**src/rtl/demux_pkg.sv**
```systemverilog
// ---------------------------------------------------------------------------
// demux_pkg
//   Shared constants and helpers for the stream demultiplexer.
//   - Default widths/channel count used by stream_demux.
//   - Saturation value of the default drop counter.
//   - Slice helper locating channel i inside the flattened out_data bus.
// ---------------------------------------------------------------------------
package demux_pkg;

    localparam int unsigned DEF_DATA_W  = 8;
    localparam int unsigned DEF_NUM_OUT = 3;
    localparam int unsigned DEF_SEL_W   = 2;
    localparam int unsigned DEF_CNT_W   = 8;

    // Largest value the default-width drop counter may hold before it sticks.
    localparam int unsigned DEF_DROP_SAT = (2 ** DEF_CNT_W) - 1;

    // Lowest bit of channel `ch` inside a bus of `w`-bit channel slices.
    function automatic int unsigned slice_lo(input int unsigned ch, input int unsigned w);
        return ch * w;
    endfunction

endpackage

```
**src/rtl/demux_slot.sv**
```systemverilog
// ---------------------------------------------------------------------------
// demux_slot
//   One-entry holding register for a single demux output channel.
//   The slot is either EMPTY or FULL. A load always wins over a drain, which
//   gives the reload-while-draining behaviour needed for 1 beat/cycle.
//   The caller only asserts i_load when the slot is empty or draining, so a
//   full, stalled slot is never overwritten.
//
//   Ports
//     clk      in   clock, rising edge
//     reset    in   asynchronous active-high reset
//     i_load   in   capture i_data this cycle
//     i_data   in   beat payload
//     i_ready  in   downstream consumer accepts this cycle
//     o_valid  out  slot holds a beat (registered)
//     o_data   out  held beat (registered, stable while stalled)
// ---------------------------------------------------------------------------
module demux_slot #(
    parameter int unsigned DATA_W = 8
) (
    input  logic              clk,
    input  logic              reset,
    input  logic              i_load,
    input  logic [DATA_W-1:0] i_data,
    input  logic              i_ready,
    output logic              o_valid,
    output logic [DATA_W-1:0] o_data
);

    logic              r_valid;
    logic [DATA_W-1:0] r_data;
    logic              w_drain;

    assign w_drain = r_valid & i_ready;

    // Slot occupancy: EMPTY->FULL on load, FULL->EMPTY on drain without load.
    always_ff @(posedge clk or posedge reset) begin
        if (reset) begin
            r_valid <= 1'b0;
        end else if (i_load) begin
            r_valid <= 1'b1;
        end else if (w_drain) begin
            r_valid <= 1'b0;
        end else begin
            r_valid <= r_valid;
        end
    end

    // Payload register: only written on load, so data stays frozen while stalled.
    always_ff @(posedge clk or posedge reset) begin
        if (reset) begin
            r_data <= {DATA_W{1'b0}};
        end else if (i_load) begin
            r_data <= i_data;
        end else begin
            r_data <= r_data;
        end
    end

    assign o_valid = r_valid;
    assign o_data  = r_data;

endmodule

```
**src/rtl/stream_demux.sv**
```systemverilog
// ---------------------------------------------------------------------------
// stream_demux
//   1-to-NUM_OUT registered stream demultiplexer with valid/ready handshake.
//   Each input beat is routed to the channel named by in_select and captured
//   in that channel's one-entry slot (1 cycle latency). Beats whose select is
//   out of range are always accepted, discarded, and counted in a saturating
//   drop counter with a one-cycle drop_pulse the cycle after.
//
//   Ports
//     clk         in   clock, rising edge
//     reset       in   asynchronous active-high reset
//     in_valid    in   input beat present
//     in_ready    out  beat can be accepted this cycle (combinational)
//     in_data     in   input payload
//     in_select   in   destination channel
//     out_valid   out  per-channel slot full
//     out_ready   in   per-channel consumer accepts
//     out_data    out  channel i at [i*DATA_W +: DATA_W]
//     drop_count  out  saturating count of dropped beats
//     drop_pulse  out  high for the cycle after a drop
// ---------------------------------------------------------------------------
module stream_demux
    import demux_pkg::*;
#(
    parameter int unsigned DATA_W  = DEF_DATA_W,
    parameter int unsigned NUM_OUT = DEF_NUM_OUT,
    parameter int unsigned SEL_W   = DEF_SEL_W,
    parameter int unsigned CNT_W   = DEF_CNT_W
) (
    input  logic                      clk,
    input  logic                      reset,
    input  logic                      in_valid,
    output logic                      in_ready,
    input  logic [DATA_W-1:0]         in_data,
    input  logic [SEL_W-1:0]          in_select,
    output logic [NUM_OUT-1:0]        out_valid,
    input  logic [NUM_OUT-1:0]        out_ready,
    output logic [NUM_OUT*DATA_W-1:0] out_data,
    output logic [CNT_W-1:0]          drop_count,
    output logic                      drop_pulse
);

    localparam int unsigned SEL_SPAN = 2 ** SEL_W;
    localparam logic [CNT_W-1:0] CNT_MAX = {CNT_W{1'b1}};

    // Per-select readiness over the full select space. Codes with no channel
    // behind them read as ready because those beats are dropped, never held.
    logic [SEL_SPAN-1:0] w_sel_ready;
    logic [NUM_OUT-1:0]  w_load;
    logic [NUM_OUT-1:0]  w_slot_valid;
    logic                w_accept;
    logic                w_in_range;
    logic                w_drop;
    logic [CNT_W-1:0]    r_drop_count;
    logic                r_drop_pulse;

    assign w_in_range = ({1'b0, in_select} < (SEL_W + 1)'(NUM_OUT));
    assign in_ready   = w_sel_ready[in_select];
    assign w_accept   = in_valid & in_ready;
    assign w_drop     = w_accept & ~w_in_range;

    genvar g;
    generate
        for (g = 0; g < SEL_SPAN; g = g + 1) begin : g_sel_ready
            if (g < NUM_OUT) begin : g_chan
                // Slot can take a beat if empty or emptying this very cycle.
                assign w_sel_ready[g] = ~w_slot_valid[g] | out_ready[g];
            end else begin : g_none
                assign w_sel_ready[g] = 1'b1;
            end
        end

        for (g = 0; g < NUM_OUT; g = g + 1) begin : g_slot
            assign w_load[g] = w_accept & (in_select == SEL_W'(g));

            demux_slot #(
                .DATA_W (DATA_W)
            ) u_slot (
                .clk     (clk),
                .reset   (reset),
                .i_load  (w_load[g]),
                .i_data  (in_data),
                .i_ready (out_ready[g]),
                .o_valid (w_slot_valid[g]),
                .o_data  (out_data[slice_lo(g, DATA_W) +: DATA_W])
            );
        end
    endgenerate

    assign out_valid = w_slot_valid;

    // Drop counter: counts discarded beats and sticks at its maximum.
    always_ff @(posedge clk or posedge reset) begin
        if (reset) begin
            r_drop_count <= {CNT_W{1'b0}};
        end else if (w_drop && (r_drop_count != CNT_MAX)) begin
            r_drop_count <= r_drop_count + CNT_W'(1);
        end else begin
            r_drop_count <= r_drop_count;
        end
    end

    // Drop pulse: registered so it appears exactly one cycle after the drop.
    always_ff @(posedge clk or posedge reset) begin
        if (reset) begin
            r_drop_pulse <= 1'b0;
        end else begin
            r_drop_pulse <= w_drop;
        end
    end

    assign drop_count = r_drop_count;
    assign drop_pulse = r_drop_pulse;

endmodule

```
**config.mk**
```make
export PLATFORM = asap7
export DESIGN_NAME = stream_demux
export DESIGN_NICKNAME = d
export VERILOG_FILES = /design/src/rtl/demux_pkg.sv /design/src/rtl/demux_slot.sv /design/src/rtl/stream_demux.sv
export SDC_FILE = /design/constraint.sdc
export NUM_CORES = 1
export LEC_CHECK = 0
export BUFFER_PORTS_ARGS = -buffer_cell BUFx2_ASAP7_75t_R
export CAP_MARGIN = 5
export CORE_AREA = 1 1 10.9 8.2
export CORNER = TC
export CTS_CLUSTER_DIAMETER = 10
export DETAILED_ROUTE_END_ITERATION = 8
export DIE_AREA = 0 0 11.9 9.2
export GPL_TIMING_DRIVEN = 1
export PLACE_DENSITY = 0.71
export RECOVER_POWER = 25
export SLEW_MARGIN = 20
export SYNTH_ARGS = -nofsm -noshare
export SYNTH_HDL_FRONTEND = slang
export SYNTH_SLANG_ARGS = --single-unit
```
**constraint.sdc**
```tcl
# times in ps, capacitances in fF
create_clock -name clk -period 525 [get_ports clk]
set_clock_uncertainty 20 [all_clocks]
set_input_delay 26.25 -clock clk [delete_from_list [all_inputs] [get_ports clk]]
set_output_delay 26.25 -clock clk [all_outputs]
set_load 5 [all_outputs]
```
==> key figures, run 1 <==
Layout
  – Area grow syn2layout: 32.52%
  – Nets: 306
  – Fraction of final layout cells with drive strength greater than 1: 40.69%
  – Most frequent cells in the layout: BUFx2_ASAP7_75t_R (81), INVx1_ASAP7_75t_R (47), DFFASRHQNx1_ASAP7_75t_R (36), TIEHIx1_ASAP7_75t_R (36), OA21x2_ASAP7_75t_R (21)
  – Area taken by multi-input logic gates: 9.623 um2
  – Commonest non-fill, non-tap cell in the layout: BUFx2_ASAP7_75t_R
  – Count of inserted antenna diode cells: 0
  – Register cell area after layout: 13.65 um2
  – # fillers: roughly 400

Drt
  – Routed length on M3: 244 um
  – Final wirelength: ~550 um
  – Via count: about 2000
  – Average routed wire per standard cell: 1.620 um
  – Wire length the detailed router placed on M2: around 220 um
  – DRT iter0 DRCs: between 60 and 70
  – Post-DRT Antenna Nets: 0
  – Detailed Routing Iterations Pass 1: 3
  – Total M4 wirelength after detailed routing: 60 um
  – Average vias per placed instance: 5.851
  – Number of remaining DRC errors: 0

Timing
  – Final Hold Violating Endpoints: 0
  – Final setup vio count: 0
  – Worst Tran Pin Value: 153.8 ps
  – Setup TNS: 0 ps
  – Worst max-slew margin expressed relative to the limit: approximately half
  – Setup repair after global routing missed its margin: no
  – Fmax achieved: approximately 3.7 GHz
  – Final Cycle Share: 51.31%
  – Total count of max-transition violations in the final report: 0
  – Final min period: 269.4 ps

Floorplan
  – Initial standard-cell utilization of the core: a little under two fifths
  – Die X-Extent: 11.90 um
  – Core Region: between 60 and 70 um2
  – Top-level port count: 53
  – Die Span Y: 9.200 um
  – Total number of placement rows: 26
  – Die Area: between 100 and 150 um2

Clock network
  – Number of clock sinks: 36
  – Skew-Pair Late Insertion Delay: 52 ps
  – Clock-pin slew on the worst setup and hold paths: 32 ps
  – Count of H-tree levels built during CTS: 2
  – Clock tree from TritonCTS: done
  – CTS Buf Count: 5
  – PostCTS Resize Cnt: 0
  – Post-CTS Setup Inserts: 0
  – Maximum clock insertion buffer count: 2
  – Root buf cell: BUFx2_ASAP7_75t_R

Place
  – Gpl congestion: about 0.52
  – Port Buffer Count: between 50 and 60
  – Post-DP HPWL: 410.3 um

Synth
  – Count of unique library cells instantiated by Yosys: 25
  – Cells after synthesis: 182
  – Number of storage elements in the synthesis netlist: 36
  – Number of warnings issued by yosys: 1
  – Yosys top cell area share: 52.20%
  – Post-synthesis instance area: 26.14 um2
  – Sequential fraction of the synthesis area: 52.20%
  – Mean instance size in the synthesized netlist: 0.1436 um2
  – Dominant cell type by area after synthesis: DFFASRHQNx1_ASAP7_75t_R
  – Leading cell types by total area after synthesis: DFFASRHQNx1_ASAP7_75t_R (52%), OA21x2_ASAP7_75t_R (8.2%), INVx1_ASAP7_75t_R (7.9%), OR5x1_ASAP7_75t_R (4.5%), AOI21x1_ASAP7_75t_R (4.0%)

Critical path
  – WS Path Type: reg2out
  – Req. time, crit path: 479 ps
  – Capturing element type of the critical path: output port
  – Crit Path Max Fanout: 11
  – Sort of element at the start of the critical path: register
  – Arrival time worst endpoint: 223 ps

Power and ir drop
  – Overall power: 0.2774 mW
  – Max rail drop VDD: 1788 uV
  – Leakage power figure: 21.91 nW
  – Pwr per Cell Area: ~8000 nW/um2

GRT
  – Wire length of the first global-routing pass: 919 um
  – Maximum number of pins on one net before global-route repair: 37
  – All-Layer GR Usage: 6.541%
  – Total gr overflow: 0
  – Number of global-route vias before repair: 1982

Worst hold path
  – Min-delay worst type: in2reg

Outcome
  – Result of the run: finished, final reports clean

Job
  – Number of max-cap violations: 0
## power by group
part | switching, mW | internal, mW | total [mW]
logic | 0.0712 | 0.0472 | 0.118
registers | 0.0158 | 0.0980 | 0.114
clock network | 0.0256 | 0.0196 | 0.0451
total | 0.113 | 0.165 | 0.277
## critical path, stage by stage (launching register included)
cell	delay [ps]
DFFASRHQNx1_ASAP7_75t_R	65
OR2x2_ASAP7_75t_R	41
AO221x1_ASAP7_75t_R	35
BUFx2_ASAP7_75t_R	28
## cell families (layout without fill, tap and decap cells)
kind of cell | count (synthesis) | in the layout | synth area share [%]
simple gates | 39 | 39 | 16.73
flops | 36 | 36 | 52.20
other cells | 1 | 36 | 0.1673
xor+xnor | 4 | 4 | 2.510
buf+inv | 58 | 131 | 10.82
compound gates | 44 | 44 | 17.57
## through the flow
step	std cells	hold slack, ps	setup slack, ps	utilization, %	instance area (um2)
global route	342	2.300	242.8	50.21	34.64
CTS	342	2.036	253.1	50.23	34.66
floorplan	217	3.024	274.4	-	27.67
detailed placement	313	23.23	267.2	46.98	32.41
global placement	313	22.77	272.3	46.98	32.41
finish	342	4.815	255.6	50.21	34.64
## synth_stat cells (all sizes together)
| cell type | instances |
|---|---|
| AND4 | 10 |
| OR5 | 10 |
| OA211 | 3 |
| OR2 | 4 |
| NAND3 | 2 |
| NAND2 | 3 |
| AO221 | 1 |
| AO21 | 9 |
| NOR2 | 4 |
| OAI21 | 1 |
| BUF | 9 |
| OA21 | 21 |
| NOR3 | 2 |
| OR4 | 2 |
| AOI21 | 9 |
| DFFASRHQN | 36 |
| TIEHI | 1 |
| OR3 | 2 |
| XNOR2 | 4 |
| INV | 49 |
## final cells by class
cell class | count | area share (%)
Clock buffer | 7 | 1.852
Inverter | 49 | 6.271
Multi-Input combinational cell | 87 | 27.78
Sequential cell | 36 | 39.39
Tap cell | 52 | 4.377
Tie cell | 36 | 4.545
Timing Repair Buffer | 75 | 15.78
## state kept, by name, summed over array words and instances (netlist names)
signal	count
drop_count	8
drop_pulse	1
g_slot.u_slot.o_data	24
g_slot.u_slot.o_valid	3
## path summary, 6_finish.rpt
check / cells after the start / start / slack [ps] / endpoint
setup / recovery: 3 / g_slot[0].u_slot.o_valid$_DFFE_PP0P_ / 256 / in_ready
hold / removal: 3 / out_ready[1] / 5 / g_slot[1].u_slot.o_valid$_DFFE_PP0P_
setup reg to reg: 3 / drop_count[1]$_DFFE_PP0P_ / 266 / drop_count[5]$_DFFE_PP0P_
hold reg to reg: 1 / g_slot[0].u_slot.o_data[5]$_DFFE_PP0P_ / 36 / g_slot[0].u_slot.o_data[5]$_DFFE_PP0P_
max in group asynchronous: 4 / reset / 431 / g_slot[1].u_slot.o_data[1]$_DFFE_PP0P_
min in group asynchronous: 4 / reset / 19 / g_slot[0].u_slot.o_data[6]$_DFFE_PP0P_
## metal layers
metal  vias up  track usage [%]  share of wire [%]
M7           -                0                  0
M6           0                0                  0
M5           0            2.497                5.2
M4          35            3.065                 11
M3         118            11.50                 44
M2        1077            15.31                 40
M1         771                -                  -
## repair_timing
action,in CTS,in global routing
hold endpoints to repair,55,0
setup endpoints to repair,0,0
hold buffers,22,0
(Power assumes the default switching activity.)
==> inputs of run 2 (changes only) <==
PLACE_DENSITY = 0.73   (was 0.71)
clock period = 220 ps   (was 525 ps; I/O delays follow)
==> key figures, run 2 (same netlist as run 1, synthesis figures left out) <==
GRT
  – Wire length of the first global-routing pass: 967 um (+5.2%)
  – Total gr overflow: 0 (unchanged)
  – Maximum number of pins on one net before global-route repair: 37 (unchanged)
  – All-Layer GR Usage: 6.883% (+0.34 points)
  – Number of global-route vias before repair: 2127 (+7.3%)

Drt
  – Final wirelength: 595 um (+7.4%)
  – Average vias per placed instance: 5.871 (+0.34%)
  – Average routed wire per standard cell: 1.566 um (-3.3%)
  – DRT iter0 DRCs: 21 (-67%)
  – Wire length the detailed router placed on M2: 224 um (+1.8%)
  – Total M4 wirelength after detailed routing: 72 um (+20%)
  – Number of remaining DRC errors: 0 (unchanged)
  – Routed length on M3: 270 um (+11%)
  – Post-DRT Antenna Nets: 0 (unchanged)
  – Highest metal layer with signal wires: M5
  – Detailed Routing Iterations Pass 1: 2 (-1)
  – Via count: 2231 (+11%)

Timing
  – Setup TNS: -63.09 ps (-63.09 ps)
  – Hold Slack: 5.446 ps (+0.6310 ps)
  – Total count of max-transition violations in the final report: 0 (unchanged)
  – Worst Tran Pin Value: 157.6 ps (+3.821 ps)
  – Final Hold Violating Endpoints: 0 (unchanged)
  – Final min period: between 200 and 300 ps
  – Final Cycle Share: 116.8%
  – Post-route worst setup slack: -36.95 ps (-292.6 ps)
  – Setup repair after global routing missed its margin: yes
  – Fmax achieved: roughly 3.9 GHz
  – Worst max-slew margin expressed relative to the limit: 50.74% (-1.2 points)
  – Final setup vio count: 6 (+6)

Place
  – Post-DP HPWL: 440.8 um (+7.4%)
  – Port Buffer Count: 52 (unchanged)
  – Total placed cells including tap cells: 327 (+4.5%)
  – Gpl congestion: 0.5062 (-3.0%)
  – Cell Area, Placed: 33.64 um2 (+3.8%)
  – Worst setup timing slack at the placement stage: -18.36 ps (-285.5 ps)

Power and ir drop
  – Max rail drop VDD: 5111 uV (+190%)
  – P_sw: 0.2935 mW (+160%)
  – Pwr per Cell Area: 19380 nW/um2 (+140%)
  – Combinational share of power: 50.3% (+7.6 points)
  – Switching part of the total: 39.45% (-1.1 points)
  – Clock power share: 15.3% (-1.0 points)
  – Leakage power figure: 27.19 nW (+24%)
  – P_int: 0.4504 mW (+170%)
  – Sequential cell fraction of total power: 34.4% (-6.6 points)

Critical path
  – Total buffers and inverters traversed by the critical path: 2 (+1)
  – Critical Path Max Stage Delay: 66 ps (+2 ps)
  – Cells along the critical path: BUFx3, OR3x1, AO221x1, BUFx3
  – Capture instance of the worst register-to-register path: drop_count[5]$_DFFE_PP0P_
  – Register-to-register setup slack: -10 ps (-276 ps)
  – Sort of element at the start of the critical path: register
  – WS Path Type: reg2out
  – Family with the most delay on the worst path: flip-flops
  – Cell seen most often among critical-path stages: BUFx3_ASAP7_75t_R
  – Arrival time worst endpoint: 226 ps (+3 ps)
  – Reg2Reg Depth: 3 (unchanged)
  – Worst setup path start: g_slot[1].u_slot.o_valid$_DFFE_PP0P_
  – CP max-delay cell: DFFASRHQNx1_ASAP7_75t_R
  – Cell depth of the worst setup path: 4 (+1)
  – Capturing element type of the critical path: output port
  – Crit Path Max Fanout: 2 (-9)
  – Req. time, crit path: 189 ps (-290 ps)
  – Crit Reg-Reg Startpoint: drop_count[0]$_DFFE_PP0P_

Layout
  – Max reg flops: 24 (unchanged)
  – Nets: 343 (+12%)
  – Most frequent cells in the layout: BUFx2_ASAP7_75t_R (88), INVx1_ASAP7_75t_R (41), DFFASRHQNx1_ASAP7_75t_R (36), TIEHIx1_ASAP7_75t_R (36), BUFx3_ASAP7_75t_R (26)
  – # fillers: 391 (+0.51%)
  – Fraction of final layout cells with drive strength greater than 1: 50.00% (+9.3 points)
  – Area grow syn2layout: 46.85%
  – Post-route design area: 38.39 um2 (+11%)
  – Count of placed standard cells in the final layout, fillers left out: 380 (+11%)
  – Count of inserted antenna diode cells: 0 (unchanged)
  – Commonest non-fill, non-tap cell in the layout: BUFx2_ASAP7_75t_R

Floorplan
  – Top-level port count: 53 (unchanged)
  – Core Region: 68.99 um2 (unchanged)
  – Die Span Y: 9.200 um (unchanged)
  – Total number of placement rows: 26 (unchanged)
  – Initial standard-cell utilization of the core: 37.89% (unchanged)
  – Die Area: 109.5 um2 (unchanged)
  – Die X-Extent: 11.90 um (unchanged)

Outcome
  – Failing checks: setup timing
  – Result of the run: finished, violations left

Worst hold path
  – Min-delay worst type: in2reg
  – Worst Hold Path Cells: 5 (+2)
  – Min-delay src: out_ready[0]
  – Hold Path Sink: g_slot[0].u_slot.o_valid$_DFFE_PP0P_

Clock network
  – Clock tree from TritonCTS: done
  – Maximum clock insertion buffer count: 2 (unchanged)
  – Skew-Pair Late Insertion Delay: 53 ps (about the same)
  – Clock-pin slew on the worst setup and hold paths: 33 ps (about the same)
  – Root buf cell: BUFx2_ASAP7_75t_R
  – Number of clock sinks: 36 (unchanged)
  – CTS Buf Count: 5 (unchanged)
  – Count of H-tree levels built during CTS: 2 (unchanged)

Job
  – Number of max-cap violations: 0 (unchanged)
-- run 2: worst max-delay path by stage --
stage	endpoint	slack (ps)
2_1_floorplan	drop_count[5]$_DFFE_PP0P_	-30
3_3_place_gp	drop_count[5]$_DFFE_PP0P_	-14
3_5_place_dp	drop_count[5]$_DFFE_PP0P_	-18
4_1_cts	in_ready	-40
5_1_grt	in_ready	-45
6_report	in_ready	-37
-- run 2: metal layers --
| layer | vias up | track usage [%] |
|---|---|---|
| M2 | 1207 | 15.99 |
| M3 | 144 | 12.62 |
| M1 | 845 | - |
| M4 | 35 | 2.991 |
| M7 | - | 0 |
| M6 | 0 | 0 |
| M5 | 0 | 2.308 |
-- run 2: power by group through the flow --
stage,combinational [mW],clock [mW],sequential (mW)
3_3_place_gp,0.322,0,0.261
4_1_cts,0.347,0.115,0.256
2_1_floorplan,0.208,0,0.272
5_1_grt,0.388,0.121,0.259
3_5_place_dp,0.325,0,0.262
6_report,0.375,0.114,0.256
-- run 2: repair_timing --
action,CTS,global route
gates resized for setup,10,18
setup buffers,2,3
endpoints found under the hold margin,65,0
hold buffers,40,0
endpoints found under the setup margin,9,18
pin swaps,5,1
-- run 2: per-stage QoR --
step           utilization (%)  power, mW
2_1_floorplan                -     0.4804
3_3_place_gp             48.75     0.5833
3_5_place_dp             48.75     0.5874
4_1_cts                  54.54     0.7184
5_1_grt                  55.64     0.7679
6_report                 55.64     0.7440
-- run 2: layout make-up --
| class | instances | area [um2] | share of cell area, % |
|---|---|---|---|
| clock buffers | 7 | 0.6415 | 1.671 |
| well taps | 52 | 1.516 | 3.950 |
| flip-flops and latches | 36 | 13.65 | 35.55 |
| repair buffers | 112 | 8.835 | 23.02 |
| tie cells | 36 | 1.575 | 4.102 |
| multi-input cells | 87 | 9.812 | 25.56 |
| clock inverters | 1 | 0.07290 | 0.1899 |
| inverters | 49 | 2.289 | 5.963 |
-- run 2: tightest hold or removal path, stage by stage --
cell,delay [ps]
BUFx2_ASAP7_75t_R,13
BUFx2_ASAP7_75t_R,15
BUFx2_ASAP7_75t_R,15
OR2x2_ASAP7_75t_R,29
NAND2x1_ASAP7_75t_R,12
==> inputs of run 3 (changes only) <==
PLACE_DENSITY = 0.71   (was 0.73)
clock period = 292 ps   (was 220 ps; I/O delays follow)
==> key figures, run 3 (same netlist as run 1, synthesis figures left out) <==
Layout
  – Commonest non-fill, non-tap cell in the layout: BUFx2_ASAP7_75t_R
  – Nets: 323 (-5.8%)
  – Count of inserted antenna diode cells: 0 (unchanged)
  – Fraction of final layout cells with drive strength greater than 1: 43.97% (-6.0 points)
  – Max reg flops: 24 (unchanged)
  – Most frequent cells in the layout: BUFx2_ASAP7_75t_R (96), INVx1_ASAP7_75t_R (47), DFFASRHQNx1_ASAP7_75t_R (36), TIEHIx1_ASAP7_75t_R (36), OA21x2_ASAP7_75t_R (21)
  – Area grow syn2layout: 37.37%
  – Count of placed standard cells in the final layout, fillers left out: 359 (-5.5%)

Critical path
  – Req. time, crit path: 257 ps (+68 ps)
  – Sort of element at the start of the critical path: register
  – Critical Path Max Stage Delay: 65 ps (about the same)
  – Total buffers and inverters traversed by the critical path: 1 (-1)
  – WS Path Type: reg2out
  – Arrival time worst endpoint: 226 ps (about the same)
  – Crit Reg-Reg Startpoint: drop_count[2]$_DFFE_PP0P_
  – Reg2Reg Depth: 3 (unchanged)
  – Capture instance of the worst register-to-register path: drop_count[5]$_DFFE_PP0P_
  – CP max-delay cell: DFFASRHQNx1_ASAP7_75t_R
  – Family with the most delay on the worst path: flip-flops
  – Capturing element type of the critical path: output port
  – Register-to-register setup slack: 42 ps (+52 ps)
  – Crit Path Max Fanout: 11 (+9)
  – Worst setup path start: g_slot[0].u_slot.o_valid$_DFFE_PP0P_
  – Cell depth of the worst setup path: 3 (-1)
  – Cells along the critical path: OR2x2, AO221x1, BUFx2

Clock network
  – CTS Buf Count: 5 (unchanged)
  – Skew-Pair Late Insertion Delay: 52 ps (about the same)
  – Count of H-tree levels built during CTS: 2 (unchanged)
  – Maximum clock insertion buffer count: 2 (unchanged)
  – Clock-pin slew on the worst setup and hold paths: 34 ps (about the same)
  – Post-CTS Setup Inserts: 0 (-2)
  – Number of clock sinks: 36 (unchanged)
  – Clock tree from TritonCTS: done
  – Root buf cell: BUFx2_ASAP7_75t_R

Worst hold path
  – Min-delay worst type: in2reg
  – Hold Path Sink: g_slot[0].u_slot.o_data[7]$_DFFE_PP0P_
  – Min-delay src: in_data[7]
  – Worst Hold Path Cells: 5 (unchanged)

Timing
  – Fmax achieved: 3.842 GHz
  – Hold Slack: 2.081 ps (-3.365 ps)
  – Final setup vio count: 0 (-6)
  – Final Hold Violating Endpoints: 0 (unchanged)
  – Final min period: between 200 and 300 ps
  – Final Cycle Share: 89.13%
  – Setup TNS: 0 ps (+63.09 ps)
  – Worst Tran Pin Value: 156.6 ps (-1.067 ps)
  – Worst max-slew margin expressed relative to the limit: 51.08% (+0.33 points)
  – Total count of max-transition violations in the final report: 0 (unchanged)
  – Setup repair after global routing missed its margin: no
  – Post-route worst setup slack: 31.74 ps (+68.69 ps)

Place
  – Worst setup timing slack at the placement stage: 40.87 ps (+59.23 ps)
  – Post-DP HPWL: 419.2 um (-4.9%)
  – Total placed cells including tap cells: 315 (-3.7%)
  – Port Buffer Count: 52 (unchanged)
  – Gpl congestion: 0.5214 (+3.0%)

Floorplan
  – Top-level port count: 53 (unchanged)
  – Die Span Y: 9.200 um (unchanged)
  – Total number of placement rows: 26 (unchanged)
  – Core Region: 68.99 um2 (unchanged)
  – Die Area: 109.5 um2 (unchanged)
  – Initial standard-cell utilization of the core: 37.89% (unchanged)
  – Die X-Extent: 11.90 um (unchanged)

Drt
  – Number of remaining DRC errors: 0 (unchanged)
  – Via count: 2093 (-6.2%)
  – Average vias per placed instance: 5.830 (-0.70%)
  – DRT iter0 DRCs: 60 (+190%)
  – Post-DRT Antenna Nets: 0 (unchanged)
  – Detailed Routing Iterations Pass 1: 3 (+1)
  – Average routed wire per standard cell: 1.579 um (+0.87%)
  – Final wirelength: 567 um (-4.7%)

GRT
  – Wire length of the first global-routing pass: 931 um (-3.7%)
  – Total gr overflow: 0 (unchanged)
  – Maximum number of pins on one net before global-route repair: 37 (unchanged)
  – Number of global-route vias before repair: 2009 (-5.5%)
  – All-Layer GR Usage: 6.673% (-0.21 points)

Power and ir drop
  – Max rail drop VDD: 3392 uV (-34%)
  – Overall power: 0.5132 mW (-31%)
  – Leakage power figure: 23.21 nW (-15%)
  – Pwr per Cell Area: 14290 nW/um2 (-26%)

Job
  – Number of max-cap violations: 0 (unchanged)

Outcome
  – Result of the run: finished, final reports clean
-- run 3: cell types whose count changed in the layout (fill, tap and decap cells not counted), sizes merged --
cell / change
INV: -1
BUF: -20
-- run 3: timing repair --
action	4_1_cts	5_1_grt
hold buffers	36	1
resized for setup	0	0
endpoints found under the hold margin	65	1
-- run 3: worst max-delay path by stage --
stage,endpoint,slack (ps)
CTS,in_ready,30
detailed placement,drop_count[5]$_DFFE_PP0P_,41
global placement,drop_count[5]$_DFFE_PP0P_,45
finish,in_ready,32
global route,in_ready,22
floorplan,drop_count[5]$_DFFE_PP0P_,41
-- run 3: worst reg2reg max path, stage by stage, from the launching register on --
cell	delay (ps)
DFFASRHQNx1_ASAP7_75t_R	76
OR4x2_ASAP7_75t_R	63
OR5x1_ASAP7_75t_R	60
XNOR2x1_ASAP7_75t_R	15
-- run 3: per-stage QoR --
| step | util [%] | cell area (um2) |
|---|---|---|
| 2_1_floorplan | - | 27.67 |
| 5_1_grt | 52.05 | 35.91 |
| 6_report | 52.05 | 35.91 |
| 3_5_place_dp | 47.23 | 32.59 |
| 4_1_cts | 51.97 | 35.85 |
| 3_3_place_gp | 47.23 | 32.59 |
-- run 3: power by group --
part | internal (mW) | switching, mW
clock network | 0.0351 | 0.0462
logic | 0.0959 | 0.136
registers | 0.176 | 0.0234
-- run 3: metal layers --
| layer | global-route usage, % | part of all wire, % | vias to the layer above | routed length (um) |
|---|---|---|---|---|
| M7 | 0 | 0 | - | 0 |
| M1 | - | - | 805 | - |
| M3 | 11.47 | 45 | 141 | 256 |
| M4 | 3.103 | 12 | 35 | 66 |
| M5 | 2.535 | 5.1 | 0 | 29 |
| M2 | 15.99 | 38 | 1112 | 215 |
| M6 | 0 | 0 | 0 | 0 |
-- run 3: area by class of cell --
cell class	instances	area, um2
fillers	393	33.08
flip-flops and latches	36	13.65
multi-input cells	87	9.623
repair buffers	92	6.736
inverters	49	2.172
tie cells	36	1.575
well taps	52	1.516
clock buffers	7	0.6415
